File: src/rtl/seq_calculator.sv
// Sequential four-function calculator with BCD conversion and 7-segment display drive.
//
// An operation is captured on a start strobe and run over several cycles: add and sub
// take one cycle, multiply uses shift-add and divide uses restoring division. The
// binary result is then converted to BCD by double-dabble and shown on DIGITS
// active-low 7-segment digits plus a sign digit.
//
// Ports:
//   clk, rst_n  clock (rising edge) and asynchronous active-low reset
//   start       one-cycle request, only sampled while idle
//   op          00 add, 01 sub, 10 mul, 11 div
//   a, b        WIDTH-bit unsigned operands
//   busy        operation in progress
//   done        one-cycle completion pulse; result/bcd/neg/err update with it
//   result      unsigned result magnitude (2*WIDTH bits)
//   neg         result is negative (sub only)
//   err         divide by zero
//   bcd         BCD of result, digit 0 in [3:0]
//   seg         active-low segments, digit i in [7i+6:7i], bit0 = a .. bit6 = g
//   sign_seg    active-low sign digit
//
// DIGITS must satisfy 10^DIGITS > (2^WIDTH-1)^2 so the largest product fits.

module seq_calculator #(
    parameter int unsigned WIDTH  = 4,
    parameter int unsigned DIGITS = 3
) (
    input  logic                  clk,
    input  logic                  rst_n,
    input  logic                  start,
    input  logic [1:0]            op,
    input  logic [WIDTH-1:0]      a,
    input  logic [WIDTH-1:0]      b,
    output logic                  busy,
    output logic                  done,
    output logic [2*WIDTH-1:0]    result,
    output logic                  neg,
    output logic                  err,
    output logic [4*DIGITS-1:0]   bcd,
    output logic [7*DIGITS-1:0]   seg,
    output logic [6:0]            sign_seg
);

    localparam int unsigned RW = 2 * WIDTH;
    localparam int unsigned BW = 4 * DIGITS;
    localparam int unsigned CW = $clog2(RW + 1);

    localparam logic [6:0] SegBlank = 7'h7F;
    localparam logic [6:0] SegMinus = 7'b0111111;

    typedef enum logic [1:0] {StIdle, StCalc, StConv, StDone} state_e;

    state_e            state_q, state_d;
    logic [1:0]        op_q, op_d;
    logic [WIDTH-1:0]  opa_q, opa_d;
    logic [WIDTH-1:0]  opb_q, opb_d;
    // hi/lo: partial product and multiplier for mul, remainder and quotient for div
    logic [WIDTH:0]    hi_q, hi_d;
    logic [WIDTH-1:0]  lo_q, lo_d;
    logic [CW-1:0]     cnt_q, cnt_d;
    logic [RW-1:0]     bin_q, bin_d;
    logic [BW-1:0]     dd_q, dd_d;
    logic [RW-1:0]     res_q, res_d;
    logic              neg_p_q, neg_p_d;
    logic              err_p_q, err_p_d;
    logic [RW-1:0]     result_q, result_d;
    logic [BW-1:0]     bcd_q, bcd_d;
    logic              neg_q, neg_d;
    logic              err_q, err_d;
    logic              busy_q, busy_d;
    logic              done_q, done_d;

    // Single-step datapath results
    logic [WIDTH:0]    add_sum;
    logic              a_ge_b;
    logic [WIDTH-1:0]  sub_diff;
    logic [WIDTH:0]    mul_sum;
    logic [WIDTH:0]    mul_hi_nx;
    logic [WIDTH-1:0]  mul_lo_nx;
    logic [WIDTH:0]    div_rs;
    logic              div_ge;
    logic [WIDTH:0]    div_hi_nx;
    logic [WIDTH-1:0]  div_lo_nx;
    logic [BW-1:0]     dd_adj;
    logic [RW-1:0]     calc_val;
    logic              load_conv;

    always_comb begin
        add_sum   = {1'b0, opa_q} + {1'b0, opb_q};
        a_ge_b    = opa_q >= opb_q;
        sub_diff  = a_ge_b ? (opa_q - opb_q) : (opb_q - opa_q);

        // Add multiplicand to the upper half when the multiplier LSB is set, then shift right
        mul_sum   = {1'b0, hi_q[WIDTH-1:0]} + {1'b0, (lo_q[0] ? opb_q : {WIDTH{1'b0}})};
        mul_hi_nx = {1'b0, mul_sum[WIDTH:1]};
        mul_lo_nx = {mul_sum[0], lo_q[WIDTH-1:1]};

        // Shift the next dividend bit into the remainder and subtract if it fits
        div_rs    = {hi_q[WIDTH-1:0], lo_q[WIDTH-1]};
        div_ge    = div_rs >= {1'b0, opb_q};
        div_hi_nx = div_ge ? (div_rs - {1'b0, opb_q}) : div_rs;
        div_lo_nx = {lo_q[WIDTH-2:0], div_ge};

        dd_adj = dd_q;
        for (int i = 0; i < int'(DIGITS); i++) begin
            if (dd_q[4*i +: 4] >= 4'd5) begin
                dd_adj[4*i +: 4] = dd_q[4*i +: 4] + 4'd3;
            end
        end
    end

    always_comb begin
        state_d   = state_q;
        op_d      = op_q;
        opa_d     = opa_q;
        opb_d     = opb_q;
        hi_d      = hi_q;
        lo_d      = lo_q;
        cnt_d     = cnt_q;
        bin_d     = bin_q;
        dd_d      = dd_q;
        res_d     = res_q;
        neg_p_d   = neg_p_q;
        err_p_d   = err_p_q;
        result_d  = result_q;
        bcd_d     = bcd_q;
        neg_d     = neg_q;
        err_d     = err_q;
        done_d    = 1'b0;
        // Registered, so it rises one cycle after acceptance and drops as done rises
        busy_d    = (state_q == StCalc) || (state_q == StConv);
        calc_val  = '0;
        load_conv = 1'b0;

        case (state_q)
            StIdle: begin
                if (start) begin
                    op_d    = op;
                    opa_d   = a;
                    opb_d   = b;
                    hi_d    = '0;
                    lo_d    = a;
                    cnt_d   = '0;
                    neg_p_d = 1'b0;
                    err_p_d = 1'b0;
                    state_d = StCalc;
                end
            end

            StCalc: begin
                unique case (op_q)
                    2'b00: begin
                        calc_val  = {{(WIDTH-1){1'b0}}, add_sum};
                        load_conv = 1'b1;
                    end
                    2'b01: begin
                        calc_val  = {{WIDTH{1'b0}}, sub_diff};
                        neg_p_d   = ~a_ge_b;
                        load_conv = 1'b1;
                    end
                    2'b10: begin
                        hi_d  = mul_hi_nx;
                        lo_d  = mul_lo_nx;
                        cnt_d = cnt_q + 1'b1;
                        if (cnt_q == CW'(WIDTH - 1)) begin
                            calc_val  = {mul_hi_nx[WIDTH-1:0], mul_lo_nx};
                            load_conv = 1'b1;
                        end
                    end
                    2'b11: begin
                        if (opb_q == '0) begin
                            err_p_d   = 1'b1;
                            calc_val  = '0;
                            load_conv = 1'b1;
                        end else begin
                            hi_d  = div_hi_nx;
                            lo_d  = div_lo_nx;
                            cnt_d = cnt_q + 1'b1;
                            if (cnt_q == CW'(WIDTH - 1)) begin
                                calc_val  = {{WIDTH{1'b0}}, div_lo_nx};
                                load_conv = 1'b1;
                            end
                        end
                    end
                    default: ;
                endcase

                if (load_conv) begin
                    res_d   = calc_val;
                    bin_d   = calc_val;
                    dd_d    = '0;
                    cnt_d   = '0;
                    state_d = StConv;
                end
            end

            StConv: begin
                dd_d  = {dd_adj[BW-2:0], bin_q[RW-1]};
                bin_d = {bin_q[RW-2:0], 1'b0};
                cnt_d = cnt_q + 1'b1;
                if (cnt_q == CW'(RW - 1)) begin
                    state_d = StDone;
                end
            end

            StDone: begin
                result_d = res_q;
                bcd_d    = dd_q;
                neg_d    = neg_p_q;
                err_d    = err_p_q;
                done_d   = 1'b1;
                state_d  = StIdle;
            end

            default: state_d = StIdle;
        endcase
    end

    always_ff @(posedge clk or negedge rst_n) begin
        if (!rst_n) begin
            state_q  <= StIdle;
            op_q     <= '0;
            opa_q    <= '0;
            opb_q    <= '0;
            hi_q     <= '0;
            lo_q     <= '0;
            cnt_q    <= '0;
            bin_q    <= '0;
            dd_q     <= '0;
            res_q    <= '0;
            neg_p_q  <= 1'b0;
            err_p_q  <= 1'b0;
            result_q <= '0;
            bcd_q    <= '0;
            neg_q    <= 1'b0;
            err_q    <= 1'b0;
            busy_q   <= 1'b0;
            done_q   <= 1'b0;
        end else begin
            state_q  <= state_d;
            op_q     <= op_d;
            opa_q    <= opa_d;
            opb_q    <= opb_d;
            hi_q     <= hi_d;
            lo_q     <= lo_d;
            cnt_q    <= cnt_d;
            bin_q    <= bin_d;
            dd_q     <= dd_d;
            res_q    <= res_d;
            neg_p_q  <= neg_p_d;
            err_p_q  <= err_p_d;
            result_q <= result_d;
            bcd_q    <= bcd_d;
            neg_q    <= neg_d;
            err_q    <= err_d;
            busy_q   <= busy_d;
            done_q   <= done_d;
        end
    end

    function automatic logic [6:0] seg7(input logic [3:0] d);
        logic [6:0] s;
        case (d)
            4'd0:    s = 7'b1000000;
            4'd1:    s = 7'b1111001;
            4'd2:    s = 7'b0100100;
            4'd3:    s = 7'b0110000;
            4'd4:    s = 7'b0011001;
            4'd5:    s = 7'b0010010;
            4'd6:    s = 7'b0000010;
            4'd7:    s = 7'b1111000;
            4'd8:    s = 7'b0000000;
            4'd9:    s = 7'b0010000;
            default: s = SegBlank;
        endcase
        return s;
    endfunction

    // Leading-zero blanking: scan from the top digit, show once a nonzero digit is seen
    always_comb begin
        logic seen;
        seen = 1'b0;
        seg  = {(7*DIGITS){1'b1}};
        for (int i = int'(DIGITS) - 1; i >= 0; i--) begin
            if (bcd_q[4*i +: 4] != 4'd0) begin
                seen = 1'b1;
            end
            if (err_q) begin
                seg[7*i +: 7] = SegMinus;
            end else if (seen || (i == 0)) begin
                seg[7*i +: 7] = seg7(bcd_q[4*i +: 4]);
            end else begin
                seg[7*i +: 7] = SegBlank;
            end
        end
        sign_seg = (neg_q && !err_q) ? SegMinus : SegBlank;
    end

    assign busy   = busy_q;
    assign done   = done_q;
    assign result = result_q;
    assign neg    = neg_q;
    assign err    = err_q;
    assign bcd    = bcd_q;

endmodule

File: config.mk
export PLATFORM = asap7
export DESIGN_NAME = seq_calculator
export DESIGN_NICKNAME = d
export VERILOG_FILES = /design/src/rtl/seq_calculator.sv
export SDC_FILE = /design/constraint.sdc
export NUM_CORES = 1
export LEC_CHECK = 0
export BUFFER_PORTS_ARGS = -buffer_cell BUFx2_ASAP7_75t_R
export CORE_MARGIN = 2.5
export CORE_UTILIZATION = 45
export CORNER = BC
export CTS_CLUSTER_SIZE = 25
export DETAILED_ROUTE_END_ITERATION = 12
export PLACE_DENSITY = 0.76
export SYNTH_ARGS = -nofsm -noshare
export SYNTH_HDL_FRONTEND = slang
export SYNTH_SLANG_ARGS = --single-unit
export TNS_END_PERCENT = 30
File: constraint.sdc
# times in ps, capacitances in fF
create_clock -name clk -period 290 [get_ports clk]
set_input_delay 29 -clock clk [delete_from_list [all_inputs] [get_ports clk]]
set_output_delay 29 -clock clk [all_outputs]
set_load 0.5 [all_outputs]
==> impl_metrics.env, run 1 <==
export IMPL_die_h_um=18.0
export IMPL_yosysWarnings=1
export IMPL_start_kind="flop"
export IMPL_crit_type="reg2out"
export IMPL_clock_sinks=78
export IMPL_drive_above_1_share_pct=33.1
export IMPL_worstPathArrival_ps=233
export IMPL_core_um2=164
export IMPL_ios=65
export IMPL_gr_total_overflow=0
export IMPL_yosysMostFrequentCell="DFFASRHQNx1"
export IMPL_clockBufferDepth=2
export IMPL_rsz0062_at_grt="false"
export IMPL_drtIter0Drc=128
export IMPL_clkTransAtPathRegs_ps=22
export IMPL_io_buffer_count=58
export IMPL_drt_first_pass_iters=4
export IMPL_cp_max_fo=8
export IMPL_synth_cells=580
export IMPL_maxCapViolations=0
export IMPL_vias_per_cell=6.89
export IMPL_place_inst=780
export IMPL_power_density_nw_per_um2=34700
export IMPL_cts_htree_levels=3
export IMPL_relSlewSlack_pct=57.7
export IMPL_synth_area_leaders="DFFASRHQNx1 (39%), OA21x2 (7.2%), NAND2x1 (6.6%)"
export IMPL_ys_seq_area_share_pct=38.6
export IMPL_cts_tree="done"
export IMPL_fill_cells=852
export IMPL_vias=5528
export IMPL_min_period_ps=262
export IMPL_yosysTopAreaCell="DFFASRHQNx1"
export IMPL_worst_slew_pin_slew_ps=135
export IMPL_wl_per_cell_um=1.94
export IMPL_postCtsSetupBuffers=0
export IMPL_period_share_pct=90.4
export IMPL_hold_viol_final=0
export IMPL_rows=47
export IMPL_endpoint_kind="primary output"
export IMPL_synthTopCellsByCount="DFFASRHQNx1 (78), INVx1 (70), NAND2x1 (58)"
export IMPL_slew_violations=0
export IMPL_grt_first_pass_wirelength_mm=2.52
export IMPL_instances_no_fill=802
export IMPL_max_freq_mhz=3820
export IMPL_antenna_left=0
export IMPL_final_core_util_pct=52.7
export IMPL_cts_root_buf="BUFx4"
export IMPL_first_global_vias=5034
export IMPL_syn_area_um2=76.5
export IMPL_gp_congestion=0.544
export IMPL_clk_latency_ps=49
export IMPL_grtUsageTotal_pct=5.83
export IMPL_fin_setup_tns_ps=0
export IMPL_crit_required_ps=261
export IMPL_diodes=0
export IMPL_finalClockSkew_ps=3.50
export IMPL_grt_max_degree=46
export IMPL_start_util_pct=46.5
export IMPL_area_growth_pct=13.2
export IMPL_drc=0
export IMPL_postSynthAreaPerCell_um2=0.132
export IMPL_yosysUniqueCellTypes=41
export IMPL_synth_top_area_share_pct=38.6
export IMPL_ys_ff_latch=78
export IMPL_finalSetupViolCount=0
export IMPL_status="complete, no violations"
export IMPL_hold_class="in2reg"
export IMPL_wl_mm=1.55
export IMPL_cts_buffers=9
export IMPL_p_leak_nw=44.1
export IMPL_nets=723
export IMPL_synth_flop_cell="DFFASRHQNx1"
export IMPL_peakVddDrop_v=0.00653
export IMPL_die_w_um=18.0
export IMPL_hpwl_mm=1.23
export IMPL_async_reset_ff_share_pct=100
export IMPL_dieArea_um2=325
-- cell usage in the layout, fill, tap and decap left out, drive strengths merged, types with 2 or more instances in the layout --
master	instances
XOR2	5
AND3	17
BUF	83
TIEHI	84
DFFASRHQN	78
OR5	3
NOR2	16
AO21	59
AND4	8
MAJ	2
XNOR2	8
AOI21	5
NAND2	58
AO32	8
OA222	3
FA	7
OR3	26
AO22	7
OA21	54
OA211	15
INV	79
OR2	11
OAI22	6
OAI21	20
AND2	33
AO221	6
-- routing by layer --
| metal | global-route usage [%] | part of all wire [%] | wire length, um |
|---|---|---|---|
| M5 | 1.40 | 2.6 | 40 |
| M7 | 0 | 0 | 0 |
| M2 | 13.1 | 37 | 579 |
| M3 | 11.9 | 50 | 779 |
| M6 | 0 | 0 | 0 |
| M4 | 1.91 | 10 | 155 |
-- timing repair --
action / CTS / global route
endpoints found under the hold margin: 0 / 6
hold buffers: 0 / 6
gates resized for setup: 0 / 0
-- worst paths after layout --
check	from	endpoint	slack, ps	cells past startpoint
max in group asynchronous	rst_n	cnt_q[3]	211	2
setup / recovery	bcd[6]	seg[11]	28	5
setup reg to reg	opb_q[0]	bin_q[3]	35	10
hold reg to reg	bin_q[7]	dd_q[0]	39	1
hold / removal	a[3]	opa_q[3]	4	3
min in group asynchronous	rst_n	bcd[1]	5	1
-- cells by family (layout without fill, tap and decap cells) --
group	count (synthesis)	after routing	synth area share [%]
AO/OA/AOI/OAI	189	189	27.0
XOR/XNOR	13	13	2.72
adder cells (fa/ha/maj)	9	9	2.21
buffers and inverters	118	163	9.20
flip-flops	78	78	38.6
other	1	84	0.0572
AND/OR/NAND/NOR	172	172	20.2
-- cell type report --
type,count,area [um^2],share of cell area [%]
clock buffers,10,1.15,1.33
clock inverters,6,0.831,0.959
inverters,74,3.34,3.85
multi-input cells,383,39.9,46.0
flip-flops and latches,78,29.6,34.1
well taps,94,2.74,3.16
tie cells,84,3.67,4.24
repair buffers,73,5.45,6.29
-- sequential cells by signal, summed over array words and instances, names as in the netlist --
| name | flops |
|---|---|
| dd_q | 12 |
| err_p_q | 1 |
| neg_p_q | 1 |
| lo_q | 4 |
| neg | 1 |
| bcd | 12 |
| result | 8 |
| opa_q | 4 |
| bin_q | 8 |
| state_q | 2 |
| opb_q | 4 |
| cnt_q | 4 |
| res_q | 8 |
| op_q | 2 |
| busy | 1 |
| done | 1 |
| hi_q | 4 |
| err | 1 |
-- stage by stage --
| step | setup slack (ps) | power (mW) | hold WS, ps | instance area (um^2) |
|---|---|---|---|---|
| after global routing | 20.0 | 3.13 | 1.49 | 86.6 |
| after CTS | 28.6 | 3.02 | 0.275 | 86.2 |
| final | 27.9 | 3.01 | 3.68 | 86.6 |
| after global placement | 46.6 | 2.72 | 38.1 | 84.2 |
| after floorplan | 48.8 | 2.46 | 12.1 | 80.2 |
| after detailed placement | 43.0 | 2.75 | 39.0 | 84.2 |
-- power breakdown --
part,internal [mW],total [mW],switching [mW]
Combinational,0.970,1.87,0.901
Clock,0.114,0.278,0.164
Sequential,0.613,0.860,0.247
Total,1.70,3.01,1.31
-- critical path, stage by stage, from the launching register on --
cell         delay (ps)
DFFASRHQNx1          65
INVx1                24
OA21x2               25
OR3x1                31
OR3x1                24
BUFx2                14
(Power assumes the default switching activity.)
==> run 2: changes to the inputs <==
--- a/config.mk
+++ b/config.mk
@@ -12,4 +12,5 @@
 export CTS_CLUSTER_SIZE = 25
 export DETAILED_ROUTE_END_ITERATION = 12
+export GPL_ROUTABILITY_DRIVEN = 0
 export PLACE_DENSITY = 0.76
 export SYNTH_ARGS = -nofsm -noshare
==> constraint.sdc (replaced) <==
# times in ps, capacitances in fF
create_clock -name clk -period 290 [get_ports clk]
set_input_delay 43.5 -clock clk [delete_from_list [all_inputs] [get_ports clk]]
set_output_delay 43.5 -clock clk [all_outputs]
set_load 0.5 [all_outputs]
==> impl_metrics.env, run 2 (synthesized netlist as in run 1, its figures left out) <==
export IMPL_max_freq_mhz=3610
export IMPL_start_kind="flop"
export IMPL_rsz0062_at_grt="false"
export IMPL_final_cell_mix="TIEHIx1 (84), DFFASRHQNx1 (78), INVx1 (70)"
export IMPL_pwr_share_seq_pct=28.4
export IMPL_fin_setup_tns_ps=0
export IMPL_core_um2=164
export IMPL_gr_total_overflow=0
export IMPL_drtIter0Drc=127
export IMPL_worst_slew_pin_slew_ps=125
export IMPL_dieArea_um2=325
export IMPL_ctsResizeCount=0
export IMPL_ctsHoldBuffers=0
export IMPL_first_global_vias=5004
export IMPL_wl_per_cell_um=1.98
export IMPL_hold_viol_final=0
export IMPL_cts_root_buf="BUFx4"
export IMPL_finalSetupViolCount=0
export IMPL_cts_tree="done"
export IMPL_clockPowerShare_pct=9.8
export IMPL_p_leak_nw=44.0
export IMPL_postCtsSetupBuffers=0
export IMPL_finalClockSkew_ps=4.36
export IMPL_hold_class="in2async"
export IMPL_endpoint_kind="primary output"
export IMPL_slew_violations=0
export IMPL_crit_type="reg2out"
export IMPL_die_w_um=18.0
export IMPL_wl_mm=1.57
export IMPL_fin_ws_ps=13.1
export IMPL_nets=715
export IMPL_period_share_pct=95.5
export IMPL_combPwrFrac_pct=61.7
export IMPL_layout_commonest_cell="TIEHIx1"
export IMPL_area_growth_pct=12.4
export IMPL_grt_max_degree=46
export IMPL_drt_first_pass_iters=4
export IMPL_ios=65
export IMPL_intPower_mw=1.73
export IMPL_diodes=0
export IMPL_grt_first_pass_wirelength_mm=2.53
export IMPL_worstPathArrival_ps=233
export IMPL_sw_frac_of_total_pct=42.8
export IMPL_vias_per_cell=7.02
export IMPL_power_switching_mw=1.30
export IMPL_die_h_um=18.0
export IMPL_drc=0
export IMPL_power_density_nw_per_um2=35200
export IMPL_min_period_ps=277
export IMPL_drive_above_1_share_pct=32.3
export IMPL_io_buffer_count=58
export IMPL_antenna_left=0
export IMPL_start_util_pct=46.5
export IMPL_r2r_slack_ps=31
export IMPL_relSlewSlack_pct=61.0
export IMPL_clk_latency_ps=49
export IMPL_cp_max_fo=8
export IMPL_final_core_util_pct=52.3
export IMPL_status="complete, no violations"
export IMPL_hpwl_mm=1.23
export IMPL_grtUsageTotal_pct=5.91
export IMPL_peakVddDrop_v=0.00725
export IMPL_rows=47
export IMPL_clockBufferDepth=2
export IMPL_cts_buffers=9
export IMPL_vias=5572
export IMPL_maxCapViolations=0
export IMPL_crit_required_ps=247
export IMPL_clkTransAtPathRegs_ps=18
export IMPL_pre_cts_slack_ps=38.2
export IMPL_clock_sinks=78
export IMPL_cts_htree_levels=3
## run 2: area by class of cell
type | count | area (um^2)
sequential | 78 | 29.6
fill | 846 | 78.4
inverter | 74 | 3.34
clock inverter | 3 | 0.277
clock buffer | 13 | 1.68
tap | 94 | 2.74
timing repair buffer | 65 | 4.90
tie | 84 | 3.67
multi-input combinational | 383 | 39.9
## run 2: power by group through the flow
| stage | combinational (mW) | sequential [mW] | clock (mW) |
|---|---|---|---|
| after floorplan | 1.71 | 0.751 | 0 |
| after global placement | 1.85 | 0.862 | 0 |
| after detailed placement | 1.88 | 0.869 | 0 |
| after CTS | 1.88 | 0.859 | 0.301 |
| after global routing | 1.96 | 0.876 | 0.315 |
| final | 1.87 | 0.861 | 0.298 |
## run 2: metrics by stage
stage	cells	instance area (um^2)	power, mW	hold slack (ps)
after floorplan	663	80.2	2.46	26.6
after global placement	778	84.1	2.71	38.6
after detailed placement	778	84.1	2.75	38.8
after CTS	794	86.1	3.04	14.1
after global routing	794	86.1	3.16	13.1
final	794	86.1	3.03	12.3
## run 2: worst paths after layout
check / startpoint / endpoint / cells past startpoint
min in group clk: op[0] / op_q[0] / 3
max in group asynchronous: rst_n / opb_q[2] / 2
worst min-delay path: rst_n / bcd[1] / 1
worst max-delay path: bcd[6] / seg[11] / 5
worst min register to register: bin_q[7] / dd_q[0] / 1
worst max register to register: opb_q[0] / bin_q[6] / 8
## run 2: critical path: stages (launching register included)
cell and delay (ps):
DFFASRHQNx1 65, INVx1 24, OA21x2 25, OR3x1 31
OR3x1 24, BUFx2 14
## run 2: per-layer routing
metal  wire (um)  GRT usage, %  share of wire [%]
M5            40          1.41                2.5
M4           155          2.02                9.9
M3           792          12.0                 50
M6             0             0                  0
M2           583          13.2                 37
M7             0             0                  0
==> run 3: changes to the inputs <==
- SETUP_SLACK_MARGIN: unset -> 40.0
==> impl_metrics.env, run 3 (synthesized netlist as in run 1, its figures left out) <==
export IMPL_crit_required_ps=247
export IMPL_cp_num_buf_inv=1
export IMPL_cts_tree="done"
export IMPL_rsz0062_at_grt="true"
export IMPL_regArea_um2=29.6
export IMPL_antenna_left=0
export IMPL_start_kind="flop"
export IMPL_ctsHoldBuffers=0
export IMPL_die_w_um=18.0
export IMPL_grtUsageTotal_pct=5.99
export IMPL_grt_first_pass_wirelength_mm=2.56
export IMPL_dieArea_um2=325
export IMPL_hold_class="in2async"
export IMPL_hpwl_mm=1.23
export IMPL_rows=47
export IMPL_power_density_nw_per_um2=35400
export IMPL_r2r_slack_ps=36
export IMPL_place_inst=778
export IMPL_drtIter0Drc=137
export IMPL_vias=5571
export IMPL_fin_ws_ps=36.2
export IMPL_slew_violations=0
export IMPL_m2Wirelength_um=588
export IMPL_hold_slack_ps=12.7
export IMPL_fin_setup_tns_ps=0
export IMPL_wl_per_cell_um=1.98
export IMPL_slowest_stage="DFFASRHQNx1"
export IMPL_clkTransAtPathRegs_ps=18
export IMPL_relSlewSlack_pct=60.3
export IMPL_multi_input_area_um2=39.9
export IMPL_peakVddDrop_v=0.00747
export IMPL_drt_first_pass_iters=4
export IMPL_critPathMaxStageDelay_ps=57
export IMPL_vias_per_cell=6.92
export IMPL_endpoint_kind="primary output"
export IMPL_startpoint="bcd[5]"
export IMPL_gr_total_overflow=0
export IMPL_layout_commonest_cell="TIEHIx1"
export IMPL_cts_htree_levels=3
export IMPL_clk_latency_ps=49
export IMPL_pre_cts_slack_ps=38.2
export IMPL_cts_root_buf="BUFx4"
export IMPL_start_util_pct=46.5
export IMPL_first_global_vias=5071
export IMPL_worst_slew_pin_slew_ps=127
export IMPL_period_share_pct=87.5
export IMPL_area_growth_pct=13.8
export IMPL_r2r_start="opb_q[0]"
export IMPL_grt_max_degree=46
export IMPL_min_period_ps=254
export IMPL_max_freq_mhz=3940
export IMPL_fill_cells=839
export IMPL_clockBufferDepth=2
export IMPL_drive_above_1_share_pct=34.0
export IMPL_m3_length_um=812
export IMPL_path_cells="AND2x2 -> AND4x1 -> OR3x2 -> OR3x1 -> BUFx3"
export IMPL_finalSetupViolCount=0
export IMPL_rr_worst_depth=8
export IMPL_ios=65
export IMPL_worstPathArrival_ps=210
export IMPL_finalClockSkew_ps=4.36
export IMPL_maxCapViolations=0
export IMPL_cp_max_fo=6
export IMPL_nets=726
export IMPL_hold_viol_final=0
export IMPL_die_h_um=18.0
export IMPL_route_m4_wl_um=154
export IMPL_instances_no_fill=805
export IMPL_crit_type="reg2out"
export IMPL_cpLargestDelayFamily="simple AND/OR/NAND/NOR gates"
export IMPL_clock_sinks=78
export IMPL_r2r_end="hi_q[2]"
export IMPL_cts_buffers=9
export IMPL_wl_mm=1.60
export IMPL_final_cell_mix="TIEHIx1 (84), DFFASRHQNx1 (78), INVx1 (67)"
export IMPL_drc=0
export IMPL_core_um2=164
export IMPL_io_buffer_count=58
export IMPL_diodes=0
export IMPL_p_leak_nw=44.9
export IMPL_status="complete, no violations"
-- run 3: cell types whose count changed in the layout (fill, tap and decap cells not counted), sizes merged --
cell / change
BUF: +11
-- run 3: report_power, final --
group | leakage (nW) | total [mW] | switching, mW | internal, mW
Clock | 1.58 | 0.298 | 0.148 | 0.151
Combinational | 34.6 | 1.95 | 0.940 | 1.01
Sequential | 8.67 | 0.837 | 0.224 | 0.614
-- run 3: stage by stage --
stage / power, mW / util [%] / cell area, um^2
global route: 3.21 / 53.0 / 87.1
global placement: 2.71 / 51.1 / 84.1
finish: 3.08 / 53.0 / 87.1
detailed placement: 2.75 / 51.1 / 84.1
floorplan: 2.46 / - / 80.2
CTS: 3.09 / 52.9 / 87.1
-- run 3: what timing repair did --
item	CTS	global route
pin swaps	4	3
setup buffers	11	0
resized for setup	4	2
endpoints found under the setup margin	12	16
-- run 3: metal layers --
layer	share of wire (%)	vias to the layer above	global-route usage [%]
M7	0	-	0
M6	0	0	0
M5	2.6	0	1.38
M4	9.6	44	2.02
M3	51	316	12.4
M2	37	3103	13.2
M1	-	2108	-
-- run 3: how the worst max path moves through the flow --
stage,to,cells after the start
4_1_cts,seg[11],5
3_3_place_gp,bin_q[3],10
2_1_floorplan,bin_q[3],11
3_5_place_dp,bin_q[6],8
6_report,seg[11],5
5_1_grt,seg[11],6
-- run 3: final cells by class --
cell class	instances	share of cell area [%]
Clock buffer	13	1.93
Tie cell	84	4.22
Sequential cell	78	33.9
Tap cell	94	3.15
Multi-Input combinational cell	383	45.8
Timing Repair Buffer	76	6.75
Clock inverter	3	0.318
Inverter	74	3.88
